## src/rtl/instr_fetch.sv

```systemverilog
`default_nettype none
// ============================================================================
//  Module   : instr_fetch
//  Purpose  : RV32I fetch stage - sequential PC generation, imem valid/ready
//             requests, {pc, instr} buffer and redirect/flush handling.
//  Revision : 1.0
// ============================================================================
module instr_fetch #(
    parameter logic [31:0] RESET_PC   = 32'h0000_0000,
    parameter int unsigned FIFO_DEPTH = 4
) (
    input  logic        clk,
    input  logic        rst_n,
    output logic        imem_req_valid,
    input  logic        imem_req_ready,
    output logic [31:0] imem_req_addr,
    input  logic        imem_rsp_valid,
    input  logic [31:0] imem_rsp_data,
    input  logic        redirect_valid,
    input  logic [31:0] redirect_pc,
    output logic        if_valid,
    input  logic        if_ready,
    output logic [31:0] if_instr,
    output logic [31:0] if_pc,
    output logic [31:0] if_pc4,
    output logic [4:0]  op,
    output logic [2:0]  funct3,
    output logic        funct7_6
);

    localparam int unsigned c_PTR_W = (FIFO_DEPTH > 1) ? $clog2(FIFO_DEPTH) : 1;
    localparam int unsigned c_CNT_W = $clog2(FIFO_DEPTH + 1);

    localparam logic [c_PTR_W-1:0] c_PTR_ONE = c_PTR_W'(1);
    localparam logic [c_CNT_W-1:0] c_CNT_ONE = c_CNT_W'(1);
    localparam logic [c_CNT_W:0]   c_DEPTH   = (c_CNT_W + 1)'(FIFO_DEPTH);

    localparam logic [1:0] c_BOOT  = 2'd0;
    localparam logic [1:0] c_RUN   = 2'd1;
    localparam logic [1:0] c_DRAIN = 2'd2;

    logic [1:0]         r_state;
    logic [1:0]         w_state_next;
    logic [31:0]        r_fetch_pc;
    logic [31:0]        r_rsp_pc;
    logic [c_CNT_W-1:0] r_outstanding;
    logic [c_CNT_W-1:0] w_outstanding_next;
    logic [c_CNT_W-1:0] r_drop_cnt;
    logic [c_CNT_W-1:0] r_count;
    logic [c_CNT_W-1:0] w_count_next;
    logic [c_PTR_W-1:0] r_wr_ptr;
    logic [c_PTR_W-1:0] r_rd_ptr;
    logic [31:0]        r_fifo_pc    [FIFO_DEPTH];
    logic [31:0]        r_fifo_instr [FIFO_DEPTH];

    logic               w_active;
    logic               w_redirect;
    logic [c_CNT_W:0]   w_inflight;
    logic               w_req_valid;
    logic               w_req_fire;
    logic               w_rsp_take;
    logic               w_push;
    logic               w_drop;
    logic               w_pop;
    logic               w_if_valid;
    logic [31:0]        w_target;
    logic               w_unused_pc_bits;

    // Redirects are ignored during the single BOOT cycle.
    assign w_active    = (r_state != c_BOOT);
    assign w_redirect  = redirect_valid && w_active;
    assign w_target    = {redirect_pc[31:2], 2'b00};
    assign w_unused_pc_bits = &{1'b0, redirect_pc[1:0]};

    // Buffered plus in-flight entries may never exceed the buffer size.
    assign w_inflight  = {1'b0, r_count} + {1'b0, r_outstanding};
    assign w_req_valid = (r_state == c_RUN) && (w_inflight < c_DEPTH) && !redirect_valid;
    assign w_req_fire  = w_req_valid && imem_req_ready;
    assign w_rsp_take  = imem_rsp_valid && w_active;
    assign w_push      = imem_rsp_valid && (r_state == c_RUN) && !w_redirect;
    assign w_drop      = imem_rsp_valid && (r_state == c_DRAIN);

    assign w_if_valid  = (r_count != '0) && !redirect_valid;
    assign w_pop       = w_if_valid && if_ready;

    always_comb begin
        w_outstanding_next = r_outstanding;
        if (w_req_fire) begin
            w_outstanding_next = w_outstanding_next + c_CNT_ONE;
        end
        if (w_rsp_take) begin
            w_outstanding_next = w_outstanding_next - c_CNT_ONE;
        end
    end

    always_comb begin
        w_count_next = r_count;
        if (w_push) begin
            w_count_next = w_count_next + c_CNT_ONE;
        end
        if (w_pop) begin
            w_count_next = w_count_next - c_CNT_ONE;
        end
    end

    always_comb begin
        w_state_next = r_state;
        case (r_state)
            c_BOOT: begin
                w_state_next = c_RUN;
            end
            c_RUN, c_DRAIN: begin
                if (w_redirect) begin
                    w_state_next = (w_outstanding_next != '0) ? c_DRAIN : c_RUN;
                end else if (r_state == c_DRAIN) begin
                    if ((r_drop_cnt == '0) || (w_drop && (r_drop_cnt == c_CNT_ONE))) begin
                        w_state_next = c_RUN;
                    end
                end
            end
            default: begin
                w_state_next = c_BOOT;
            end
        endcase
    end

    always_ff @(posedge clk or negedge rst_n) begin
        if (!rst_n) begin
            r_state       <= c_BOOT;
            r_fetch_pc    <= RESET_PC;
            r_rsp_pc      <= RESET_PC;
            r_outstanding <= '0;
            r_drop_cnt    <= '0;
        end else begin
            r_state       <= w_state_next;
            r_outstanding <= w_outstanding_next;
            if (w_redirect) begin
                r_fetch_pc <= w_target;
                r_rsp_pc   <= w_target;
                r_drop_cnt <= w_outstanding_next;
            end else begin
                if (w_req_fire) begin
                    r_fetch_pc <= r_fetch_pc + 32'd4;
                end
                if (w_push) begin
                    r_rsp_pc <= r_rsp_pc + 32'd4;
                end
                if (w_drop && (r_drop_cnt != '0)) begin
                    r_drop_cnt <= r_drop_cnt - c_CNT_ONE;
                end
            end
        end
    end

    always_ff @(posedge clk or negedge rst_n) begin
        if (!rst_n) begin
            r_wr_ptr <= '0;
            r_rd_ptr <= '0;
            r_count  <= '0;
        end else if (w_redirect) begin
            r_wr_ptr <= '0;
            r_rd_ptr <= '0;
            r_count  <= '0;
        end else begin
            if (w_push) begin
                r_wr_ptr <= r_wr_ptr + c_PTR_ONE;
            end
            if (w_pop) begin
                r_rd_ptr <= r_rd_ptr + c_PTR_ONE;
            end
            r_count <= w_count_next;
        end
    end

    // Storage is reset so the head reads as zero straight out of reset.
    for (genvar i = 0; i < FIFO_DEPTH; i++) begin : g_fifo_entry
        always_ff @(posedge clk or negedge rst_n) begin
            if (!rst_n) begin
                r_fifo_pc[i]    <= '0;
                r_fifo_instr[i] <= '0;
            end else if (w_push && (r_wr_ptr == c_PTR_W'(i))) begin
                r_fifo_pc[i]    <= r_rsp_pc;
                r_fifo_instr[i] <= imem_rsp_data;
            end
        end
    end

    assign imem_req_valid = w_req_valid;
    assign imem_req_addr  = r_fetch_pc;
    assign if_valid       = w_if_valid;
    assign if_instr       = r_fifo_instr[r_rd_ptr];
    assign if_pc          = r_fifo_pc[r_rd_ptr];
    assign if_pc4         = if_pc + 32'd4;
    assign op             = if_instr[6:2];
    assign funct3         = if_instr[14:12];
    assign funct7_6       = if_instr[30];

endmodule
`default_nettype wire

```

## config.mk

```make
export PLATFORM = asap7
export DESIGN_NAME = instr_fetch
export DESIGN_NICKNAME = d
export VERILOG_FILES = /design/src/rtl/instr_fetch.sv
export SDC_FILE = /design/constraint.sdc
export NUM_CORES = 1
export LEC_CHECK = 0
export ABC_AREA = 1
export BUFFER_PORTS_ARGS = -buffer_cell BUFx2_ASAP7_75t_R
export CAP_MARGIN = 20
export CORE_MARGIN = 1
export CORE_UTILIZATION = 35
export CORNER = TC
export DETAILED_ROUTE_END_ITERATION = 10
export PLACE_DENSITY = 0.56
export SLEW_MARGIN = 10
export SYNTH_ARGS = -nofsm -noshare
export SYNTH_HDL_FRONTEND = slang
export SYNTH_SLANG_ARGS = --single-unit
```

## constraint.sdc

```tcl
# times in ps, capacitances in fF
create_clock -name clk -period 370 [get_ports clk]
set_clock_uncertainty 15 [all_clocks]
set_input_delay 18.5 -clock clk [delete_from_list [all_inputs] [get_ports clk]]
set_output_delay 18.5 -clock clk [all_outputs]
set_load 5 [all_outputs]
```

* Word level (Yosys, flattened, before mapping) *
Cells that the tools add are included.

storage, ports and cells
  memories = 0
  flip-flop bits (word level) = 335
  word-level logic and storage cells = 96
  input bits = 70
  bits in latches = 0
  memory bits (writable) = 0
  output and inout bits = 139
  bits in read-only memories = 0

cells by class
  multipliers = 0
  div/mod/pow operators = 0
  $lt $le $gt $ge = 2
  eq/ne operators = 8
  reductions and logical operators = 32
  mux-type cells = 26
  add/subtract/negate cells = 11
  bitwise operators = 1
  shift-type cells = 0

operator list
  operator                                                               number
  32-bit 2-to-1 mux                                                      8
  32-bit binary-select mux with 2-bit select                             2
  32-bit by 3-bit adder with 32-bit output (second input constant)       3
  3-bit 2-to-1 mux                                                       7
  1-bit logical AND                                                      16
  2-bit 2-to-1 mux                                                       8
  2-bit nonzero test                                                     5
  3-bit nonzero test                                                     3
  3-bit by 1-bit subtractor with 3-bit output (second input constant)    3
  3-bit by 1-bit adder with 3-bit output (second input constant)         2
  2-bit == test (second input constant)                                  3
  3-bit inequality test (second input constant)                          2
  2-bit by 1-bit adder with 2-bit output (second input constant)         2
  3-bit by 3-bit adder with 4-bit output                                 1
  2-bit by 1-bit == test with 1-bit output (second input constant)       2
  2-bit logical NOT                                                      2
  4-bit by 3-bit < comparator with 1-bit output (second input constant)  1
  2-bit one-hot mux with 2 select lines                                  1
  3-bit by 1-bit == test with 1-bit output (second input constant)       1
  3-bit >= comparator (second input constant)                            1
  3-bit logical NOT                                                      1
  2-bit inverter with 3-bit output                                       1
  1-bit logical NOT                                                      2
  2-bit AND reduction                                                    1
  2 further kinds                                                        2

* Depth between registers and ports, before layout *
Gate-level depths: netlist (run 1).

  depth in word-level cells = 12
  depth in mapped cells = 14
  gate-level depth less buffers = 12

* Worst setup path before layout (run 1) *
OpenSTA, ideal clock, no wires.

  path type = register -> output
  start point = register r_rd_ptr[0]
  end point = output port if_pc4[26]
  buffers on the path = 3
  data required time = 336.5 ps
  stages on the path, launching flop included = 13
  data arrival time = 355.6 ps
  path slack = -19.1 ps
  cells stage by stage = DFFASRHQNx1 > BUFx12f > INVx8 > BUFx12f > BUFx12f > AO21x1 > OAI22x1 > NAND2x1 > NOR2x1 > NAND3x2 > NOR2x2 > NAND2x1 > XOR2x1

between the ends
  word-level cells in the longest chain between the ends = 5

ends and longest elaborated chain
  element                                                 RTL line  RTL
  from (decl)                                             52        logic [c_PTR_W-1:0] r_rd_ptr;
  from (signal assigned)                                  169       r_rd_ptr <= r_rd_ptr + c_PTR_ONE;
  2-bit inverter with 3-bit output (implied by the code)  192       assign if_pc = r_fifo_pc[r_rd_ptr];
  32-bit binary-select mux with 2-bit select              192
  32-bit 2-to-1 mux (implied by the code) (2 in series)   192
  via if_pc[13]                                           24        output logic [31:0] if_pc,
  32-bit by 3-bit adder with 32-bit output                193       assign if_pc4 = if_pc + 32'd4;
  to (decl)                                               25        output logic [31:0] if_pc4,

The timed path passes the listed nets, and every way through them passes these cells. The select of a mux whose other input is x is not followed.

* Worst setup path after layout (run 1) *
  start point = register r_rd_ptr[0]
  end point = output port if_pc4[22]

between the ends
  word-level cells in the longest chain between the ends = 5

ends and longest elaborated chain
  element                                                 RTL line
  2-bit inverter with 3-bit output (implied by the code)  192
  32-bit binary-select mux with 2-bit select              192
  32-bit 2-to-1 mux (implied by the code) (2 in series)   192
  32-bit by 3-bit adder with 32-bit output                193

No other way between the ends. The select of a mux whose other input is x is not followed.

==> results.toml, run 1 <==
[layout]
design_area_sq_um = 347.7
diodes = 0
drive_above_1_share_pct = 32.07
fin_nets = 2846
syn_to_final_growth_pct = 29.96

[setup_path]
arrival_ps = 459
startpoint_type = "flop"
r2r_cells = 10
slowest_delay_ps = 69
rrSetupSlack_ps = 9
timing.critical_path.to = "if_pc4[22]"
rr_startpoint = "r_state[1]$_DFFE_PN0P_"
path_cells = "BUFx6f -> INVx8 -> NOR2x1 -> NOR2x1 -> NOR2x2 -> NAND2x1 -> NOR2x1 -> AND2x4 -> NAND3x2 -> BUFx3 -> NOR2x1 -> XOR2x2 -> BUFx2"
crit_type = "flop to primary output"
critPathRequiredTime_ps = 337
slowest_stage = "DFFASRHQNx1"
rr_endpoint = "imem_req_addr[3]$_DFFE_PN0P_"
setup.worst_path.start = "r_rd_ptr[0]$_DFFE_PN0P_"
path_max_fanout = 7
endpoint_kind = "primary output"
crit_top_cell = "NOR2x1"

[synthesis]
ys_seq_area_share_pct = 45.76
synth_area_sq_um = 267.6
synthFlopType = "DFFASRHQNx1"
synth-warning-count = 1
avgSynthCellArea_sq_um = 0.1394
async_flop_share_pct = 100.0
syn_inst = 1919
yosysUniqueCellTypes = 43
ys_seq_elements = 323

[pwr]
p_sw_share_pct = 42.12
ir_drop_mv = 6.674
p_seq_share_pct = 28.5
p_comb_share_pct = 60.6
p_int_mw = 4.224
p_leak_nw = 268.4
switchingPower_mw = 3.074
power_density_nw_per_um2 = 20990
p_clk_share_pct = 10.9

[drt]
m3_length_mm = 3.338
vias = 20720
drt_iter0_markers = 466
avgViaCountPerCell = 6.807
route.m4.wl_um = 697
totalWireLength_mm = 6.890
m2Wirelength_mm = 2.722
drt-pass1-iter-count = 4
drc = 0
routedWlPerCell_um = 2.263
antenna_left = 0

[outcome]
status = "finished, violations left"
violations = "negative setup slack"

[clocking]
clockRootBuffer = "BUFx8"
cts_buffer_depth = 3
clock_latency_ps = 92
htree_levels = 1
clock-sinks = 323
cts_buffers = 20
cts_tree = "done"
path_clk_slew_ps = 19

[global_route]
overflow = 0
grt_first_pass_wirelength_mm = 10.61
grt_use_total_pct = 9.223
grt_pass1_vias = 19080
grt_max_degree = 87

[placed_design]
gp_congestion = 0.5575
placed_cell_area_sq_um = 307.9
port_buffers = 200
post-place-ws_ps = -38.90
dpl.hpwl_mm = 4.575

[sta]
finalCritPeriodShare_pct = 133.1
rsz0062_at_grt = "yes"
fin_crit_ps = 492.6
fmax_mhz = 2030
worst_pin_slew_ps = 255.6
maxSlewHeadroom_pct = 20.13
fin_tns_setup_ps = -5708
fin_ws_ps = -122.6
setup_viol = 82
drv_slew = 0
finalHoldViolCount = 0

[min_path]
hold_path.class = "primary input to flop"

[floorplanning]
fp.dieW_um = 29.65
rows = 102
ios = 209
core-area_sq_um = 759.9
fp.dieH_um = 29.65
die_area_sq_um = 879.0
start_util_pct = 35.21

[flow_run]
maxCapViolCount = 0
[timing repair]
action | 4_1_cts | 5_1_grt
hold endpoints to repair | 424 | 0
endpoints found under the setup margin | 89 | 210
gates cloned | 13 | 1
setup buffers | 15 | 11
pin swaps | 25 | 25
gates resized for setup | 198 | 63
hold buffers | 274 | 0
[logic make-up (layout without fill, tap and decap cells)]
kind of cell	Yosys count	in the layout	share of synthesized area, %
compound gates	660	660	23.80
xor+xnor	28	28	1.700
fa+ha+maj	1	1	0.04904
buf+inv	270	812	6.730
flops	323	323	45.76
other cells	2	329	0.03270
simple gates	635	635	21.92
[flip-flops by register name, indices dropped and copies added (netlist names)]
| register | cells |
|---|---|
| r_drop_cnt | 3 |
| r_fifo_instr | 128 |
| r_fifo_pc | 120 |
| r_count | 3 |
| r_wr_ptr | 2 |
| imem_req_addr | 30 |
| r_state | 2 |
| r_outstanding | 3 |
| r_rd_ptr | 2 |
| r_rsp_pc | 30 |
[worst max-delay path: cells and delay by family, from the launching register on]
family                    cells  cell delay, ps
DFF                           1              69
and+or+nand+nor               8             140
xor gates and xnor gates      1              36
buffers and inverters         4             113
[routing by layer]
| layer | share of wire, % | track usage (%) | up-vias |
|---|---|---|---|
| M7 | 0 | 0 | - |
| M4 | 10 | 2.280 | 128 |
| M6 | 0 | 0 | 0 |
| M5 | 1.9 | 1.260 | 0 |
| M3 | 48 | 18.80 | 1163 |
| M2 | 40 | 22.62 | 11720 |
| M1 | - | - | 7709 |
[stage by stage]
| stage | util, % | cells | hold WS [ps] | total power, mW |
|---|---|---|---|---|
| floorplan | - | 2246 | -17.66 | 5.093 |
| global placement | 40.51 | 2698 | 20.63 | 5.954 |
| detailed placement | 40.51 | 2698 | 20.99 | 5.978 |
| CTS | 45.42 | 3034 | 0.07586 | 7.245 |
| global route | 45.76 | 3044 | 1.018 | 7.557 |
| finish | 45.76 | 3044 | 4.698 | 7.298 |
[power groups by stage]
stage	Sequential, mW	Combinational [mW]	Clock, mW
after floorplan	2.05	3.04	0
after global placement	2.10	3.86	0
after detailed placement	2.10	3.88	0
after CTS	2.08	4.36	0.812
after global routing	2.11	4.61	0.840
final	2.08	4.42	0.798
[how the worst min path moves through the flow]
stage	from	endpoint	slack (ps)	cells after the start
global placement	rst_n	r_fifo_pc[5]$_DFFE_PN0P_	21	1
CTS	imem_rsp_data[19]	r_fifo_instr[19]$_DFFE_PN0P_	0.08	6
detailed placement	rst_n	r_fifo_pc[38]$_DFFE_PN0P_	21	1
finish	redirect_pc[9]	imem_req_addr[9]$_DFFE_PN0P_	5	6
floorplan	rst_n	imem_req_addr[10]$_DFFE_PN0P_	-18	0
global route	imem_rsp_data[18]	r_fifo_instr[114]$_DFFE_PN0P_	1	6
[cell usage in the layout (no fill, tap or decap), drive strengths merged, types with 3 or more instances in the layout]
cell type and count:
XOR2 26, AOI211 3, DFFASRHQN 323, OAI22 8
NAND2 100, NOR2 377, OR3 9, AO221 5
AND2 56, AOI21 31, AND3 63, NOR3 6
OA22 6, TIELO 6, INV 137, OR4 3
AND4 8, OA21 38, TIEHI 323, OA211 25
AO21 473, AOI22 11, NAND3 12, OAI21 59
BUF 674
[Yosys cell counts (2+ instances only)]
cell type / n / area (sq um)
XOR2x1: 3 / 0.5249
NOR3x1: 4 / 0.6415
OA21x2: 38 / 3.878
OR4x1: 3 / 0.3062
OA22x2: 6 / 0.8748
AND2x2: 55 / 4.811
AOI21x1: 31 / 3.616
BUFx2: 121 / 8.821
INVx2: 2 / 0.1166
OA211x2: 25 / 2.916
NAND2x1: 99 / 8.661
NAND3x1: 9 / 1.443
INVx8: 2 / 0.2916
XOR2x2: 23 / 3.689
OAI22x1: 8 / 1.166
INVx1: 126 / 5.511
AO21x1: 473 / 41.38
AND4x1: 8 / 0.8165
BUFx4f: 3 / 0.3499
OAI21x1: 59 / 6.882
NOR2x2: 14 / 2.041
NOR2x1: 363 / 31.76
BUFx12f: 7 / 1.837
DFFASRHQNx1: 323 / 122.4
AND3x1: 62 / 5.424
OR3x1: 9 / 0.7873
AOI22x1: 11 / 1.604
AO221x1: 5 / 0.7290
BUFx6f: 5 / 0.7290
NAND3x2: 3 / 0.8748
NOR3x2: 2 / 0.5832
BUFx3: 4 / 0.3499
AOI211x1: 3 / 0.5249
[cell type report]
class                   count  area (sq um)
clock buffers              29         7.421
repair inverters            3        0.3791
clock inverters             5        0.6707
multi-input cells        1324         129.3
well taps                 256         7.465
repair buffers            645         59.65
flip-flops and latches    323         122.4
inverters                 130         6.051
tie cells                 329         14.39
fillers                  3765         412.2
(Power assumes the default switching activity.)
==> run 2, diff against run 1 <==
CTS_BUF_LIST = BUFx8_ASAP7_75t_R   (was unset)
==> run 2 against run 1 <==
Net effect: the flow still finishes with violations (negative setup slack); first-iteration DRC count down 6.7%; non-clock buffer count down 6; critical path depth up 1; clock power up 9.6%; count of clock-buffer cells in the layout up 22; utilization up 0.57 points; final area up 1.2%; power up 2.7%; critical endpoint is now if_pc4[31]; largest cell class unchanged.
==> results.toml, run 2 (synthesis results as in run 1) <==
[floorplanning]
fp.dieW_um = 29.65
rows = 102
core-area_sq_um = 759.9
ios = 209
fp.dieH_um = 29.65
die_area_sq_um = 879.0
start_util_pct = 35.21

[placed_design]
dpl.hpwl_mm = 4.575
gp_congestion = 0.5575
port_buffers = 200
place_inst = 2698
post-place-ws_ps = -38.90

[drt]
totalWireLength_mm = 6.999
drt-pass1-iter-count = 3
drc = 0
drt_iter0_markers = 435
routedWlPerCell_um = 2.273
antenna_left = 0
avgViaCountPerCell = 6.835
vias = 21050

[sta]
holdWs_ps = 6.162
fin_ws_ps = -120.2
finalCritPeriodShare_pct = 132.5
drv_slew = 0
worst_pin_slew_ps = 238.4
rsz0062_at_grt = "yes"
setup_viol = 83
fmax_mhz = 2040
fin_crit_ps = 490.2
fin_tns_setup_ps = -6014
finalHoldViolCount = 0
maxSlewHeadroom_pct = 25.51

[layout]
syn_to_final_growth_pct = 31.58
largest_reg_flops = 128
drive_above_1_share_pct = 32.59
seqCellArea_sq_um = 122.4
top_register = "r_fifo_instr"
largest_registers = "r_fifo_instr: 128 flops, r_fifo_pc: 120 flops"
layout_common_cells = "AO21x1 (473), BUFx2 (367), NOR2x1 (343)"
diodes = 0
multiInputGateArea_sq_um = 129.9
finalNonFillerCells = 3079
final_common_cell = "AO21x1"
fill_cells = 3786
fin_nets = 2862
finish.utilization_pct = 46.33

[clocking]
clockRootBuffer = "BUFx8"
path_clk_slew_ps = 15
cts_buffers = 42
htree_levels = 2
cts_buffer_depth = 3
clock_latency_ps = 88
clock-sinks = 323
cts_tree = "done"

[setup_path]
startpoint_type = "flop"
path_max_fanout = 8
crit_type = "flop to primary output"
arrival_ps = 457
critPathRequiredTime_ps = 337
r2r_cells = 11
rr_startpoint = "r_state[1]$_DFFE_PN0P_"
rr_endpoint = "r_state[0]$_DFFE_PN0P_"
rrSetupSlack_ps = 13
endpoint_kind = "primary output"

[flow_run]
maxCapViolCount = 0

[pwr]
ir_drop_mv = 6.638
p_leak_nw = 274.3
power_density_nw_per_um2 = 21290

[global_route]
grt_use_total_pct = 9.298
grt_max_degree = 87
top_usage_layer = "M2"
grt_util_m3_pct = 18.51
grt_pass1_vias = 19120
m4_usage_pct = 2.777
grtUsagem2_pct = 22.65
overflow = 0
grt_first_pass_wirelength_mm = 10.63

[min_path]
hold_path.class = "primary input to flop"
whs_endpoint = "r_outstanding[2]$_DFF_PN0_"
hold-path-cell-count = 6
worstHoldStart = "imem_req_ready"

[outcome]
violations = "negative setup slack"
status = "finished, violations left"
run 2: changes by cell type in the layout (fill, tap and decap cells not counted), moves of 8 or more:
cell     delta
BUFx16f    -18
BUFx2      -22
BUFx3      -10
BUFx4f      -8
BUFx6f     +28
BUFx8      +45
INVx1      +17
NOR2x1      -8
NOR2x2      +8
run 2: power breakdown:
group / switching [mW] / internal (mW) / leakage, nW / total, mW
Combinational: 2.35 / 2.19 / 201 / 4.54
Sequential: 0.377 / 1.71 / 59.9 / 2.08
Clock: 0.395 / 0.480 / 13.2 / 0.875
Total: 3.12 / 4.37 / 274 / 7.50
run 2: layout make-up:
cell class                      count  area share, %
Clock buffer                       51          2.534
Multi-Input combinational cell   1324          36.89
Sequential cell                   323          34.78
Clock inverter                     24         0.4348
Inverter                          130          1.706
Timing Repair inverter              3         0.1160
Tie cell                          329          4.087
Timing Repair Buffer              639          17.33
Tap cell                          256          2.120
run 2: metrics by stage:
| step | power, mW | area (sq um) |
|---|---|---|
| 6_report | 7.497 | 352.1 |
| 3_3_place_gp | 5.954 | 307.9 |
| 3_5_place_dp | 5.978 | 307.9 |
| 5_1_grt | 7.765 | 352.1 |
| 2_1_floorplan | 5.093 | 283.2 |
| 4_1_cts | 7.187 | 343.4 |
run 2: worst max-delay path, cell delays in order, from the launching register on:
cell,delay [ps]
DFFASRHQNx1,69
BUFx6f,35
INVx8,19
NOR2x2,14
NOR2x1,18
NOR2x2,19
BUFx6f,22
NAND2x2,12
NOR2x1,15
NAND3x1,30
NOR3x1,31
NAND3x1,21
OAI21x1,16
NAND2x2,13
BUFx4f,23
run 2: timing repair:
item / in CTS / in global routing
setup buffers: 13 / 22
cloned: 10 / 7
resized for setup: 131 / 175
pin swaps: 33 / 34
hold buffers: 259 / 0
hold endpoints to repair: 380 / 0
endpoints found under the setup margin: 89 / 177
run 2: worst max path at each step:
| stage | from | endpoint | cells after the start |
|---|---|---|---|
| after global placement | r_rd_ptr[0]$_DFFE_PN0P_ | if_pc4[26] | 13 |
| after detailed placement | r_rd_ptr[0]$_DFFE_PN0P_ | if_pc4[23] | 12 |
| after CTS | r_rd_ptr[0]$_DFFE_PN0P_ | if_pc4[31] | 13 |
| final | r_rd_ptr[0]$_DFFE_PN0P_ | if_pc4[31] | 14 |
| after global routing | r_rd_ptr[0]$_DFFE_PN0P_ | if_pc4[28] | 13 |
| after floorplan | r_rd_ptr[0]$_DFFE_PN0P_ | if_pc4[26] | 12 |
run 2: layer usage:
layer	wire (um)	share of wire, %
M6	0	0
M3	3337	48
M5	149	2.1
M7	0	0
M4	733	10
M2	2779	40
==> run 3, diff against run 2 <==
CELL_PAD_IN_SITES_DETAIL_PLACEMENT = 0   (was unset)
CELL_PAD_IN_SITES_GLOBAL_PLACEMENT = 2   (was unset)
PLACE_DENSITY = 0.76   (was 0.56)
==> run 3 against run 2 <==
Net effect: the run still ends with negative setup slack unresolved; largest cell class unchanged; critical endpoint is now if_pc4[22]; combinational power shrank 2%; power is 0.74% lower; register-to-register slack improved by 2 ps; count of clock-buffer cells in the layout increased by 3; sequential power about the same; critical path type unchanged; via count down 1.0%.
==> results.toml, run 3 (synthesis results as in run 1) <==
[floorplanning]
fp.dieH_um = 29.65
core-area_sq_um = 759.9
start_util_pct = 35.21
die_area_sq_um = 879.0
rows = 102
ios = 209
fp.dieW_um = 29.65

[global_route]
grt_pass1_vias = 19070
grt_max_degree = 99
overflow = 0
grt_first_pass_wirelength_mm = 10.60
grt_use_total_pct = 9.239

[placed_design]
dpl.hpwl_mm = 4.575
gp_congestion = 0.5493
port_buffers = 200

[clocking]
cts_tree = "done"
htree_levels = 2
clock_latency_ps = 88
clock-sinks = 323
cts_buffer_depth = 3
path_clk_slew_ps = 15
clockRootBuffer = "BUFx8"
cts_buffers = 42

[pwr]
finalPower_mw = 7.442
p_seq_share_pct = 27.8
p_leak_nw = 275.0
power_density_nw_per_um2 = 21150
ir_drop_mv = 5.882
p_int_mw = 4.364
p_clk_share_pct = 12.0
switchingPower_mw = 3.077
p_comb_share_pct = 60.1
p_sw_share_pct = 41.35

[sta]
finalHoldViolCount = 0
worst_pin_slew_ps = 169.0
fin_crit_ps = 488.8
finalCritPeriodShare_pct = 132.1
maxSlewHeadroom_pct = 47.19
rsz0062_at_grt = "yes"
holdWs_ps = 6.372
setup_viol = 83
fmax_mhz = 2046
drv_slew = 0
fin_ws_ps = -118.8

[flow_run]
maxCapViolCount = 0

[drt]
drt_iter0_markers = 416
avgViaCountPerCell = 6.791
m2Wirelength_mm = 2.923
totalWireLength_mm = 6.866
route.m4.wl_um = 575
routedWlPerCell_um = 2.239
vias = 20830
drc = 0
drt-pass1-iter-count = 4
m3_length_mm = 3.232
antenna_left = 0

[layout]
multiInputGateArea_sq_um = 129.8
drive_above_1_share_pct = 32.37
largest_registers = "r_fifo_instr: 128 flops, r_fifo_pc: 120 flops"
finish.utilization_pct = 46.30
syn_to_final_growth_pct = 31.52
final_common_cell = "AO21x1"
fill_cells = 3922
diodes = 0
layout_common_cells = "AO21x1 (473), BUFx2 (376), NOR2x1 (354)"
largest_reg_flops = 128
fin_nets = 2851
seqCellArea_sq_um = 122.4
top_register = "r_fifo_instr"

[outcome]
status = "finished, violations left"
violations = "negative setup slack"

[setup_path]
arrival_ps = 455
startpoint_type = "flop"
crit_type = "flop to primary output"
critPathRequiredTime_ps = 337
path_max_fanout = 8
endpoint_kind = "primary output"

[min_path]
hold_path.class = "primary input to flop"
-- run 3: power groups by stage --
stage,registers (mW),clock network (mW),logic (mW)
2_1_floorplan,2.05,0,3.04
3_3_place_gp,2.09,0,3.89
3_5_place_dp,2.09,0,3.91
4_1_cts,2.07,0.909,4.35
5_1_grt,2.10,0.946,4.66
6_report,2.07,0.896,4.47
-- run 3: layer usage --
| layer | vias to the layer above | share of wire, % | GRT usage, % |
|---|---|---|---|
| M4 | 142 | 8.4 | 2.064 |
| M1 | 7736 | - | - |
| M5 | 0 | 2.0 | 1.464 |
| M6 | 0 | 0 | 0 |
| M7 | - | 0 | 0 |
| M2 | 11790 | 43 | 23.74 |
| M3 | 1163 | 47 | 17.99 |
-- run 3: cell type report --
class | count | area share (%)
Clock buffer | 54 | 2.685
Clock inverter | 20 | 0.3770
Inverter | 130 | 1.740
Multi-Input combinational cell | 1324 | 36.89
Sequential cell | 323 | 34.80
Tap cell | 256 | 2.121
Tie cell | 329 | 4.090
Timing Repair Buffer | 630 | 17.26
Timing Repair inverter | 1 | 0.04143
-- run 3: worst paths after layout --
kind / start / endpoint / slack (ps) / cells past startpoint
min in group asynchronous: rst_n / r_fifo_instr[80]$_DFFE_PN0P_ / 16 / 6
worst min register to register: r_rsp_pc[31]$_DFFE_PN0P_ / r_rsp_pc[31]$_DFFE_PN0P_ / 44 / 1
max in group asynchronous: rst_n / r_fifo_pc[44]$_DFFE_PN0P_ / 163 / 8
worst max-delay path: r_rd_ptr[1]$_DFFE_PN0P_ / if_pc4[22] / -119 / 13
worst max register to register: r_state[1]$_DFFE_PN0P_ / r_fifo_instr[2]$_DFFE_PN0P_ / 15 / 8
worst min-delay path: imem_req_ready / r_outstanding[2]$_DFF_PN0_ / 6 / 6
-- run 3: critical path: stages, from the launching register on --
cell and delay, ps:
DFFASRHQNx1 70, BUFx6f 35, BUFx12f 26, OAI21x1 13, NOR2x1 17, NOR2x2 16, NAND3x2 26, NOR3x2 23
NAND3x2 24, BUFx6f 27, BUFx6f 19, NOR2x2 9, XOR2x2 34, BUFx6f 19
-- run 3: timing repair --
action,4_1_cts,5_1_grt
pin swaps,27,33
setup endpoints to repair,88,196
cloned,5,2
hold buffers,271,0
setup buffers,10,10
hold endpoints to repair,313,0
-- run 3: metrics by stage --
stage | area (sq um) | setup TNS (ps) | instances | worst slack [ps]
finish | 351.9 | -4601 | 3067 | -118.8
global placement | 308.4 | -455.4 | 2699 | -43.66
detailed placement | 308.4 | -529.2 | 2699 | -42.29
CTS | 347.0 | -4865 | 3058 | -130.8
floorplan | 283.2 | -87.44 | 2246 | -15.93
global route | 351.9 | -6027 | 3067 | -140.2
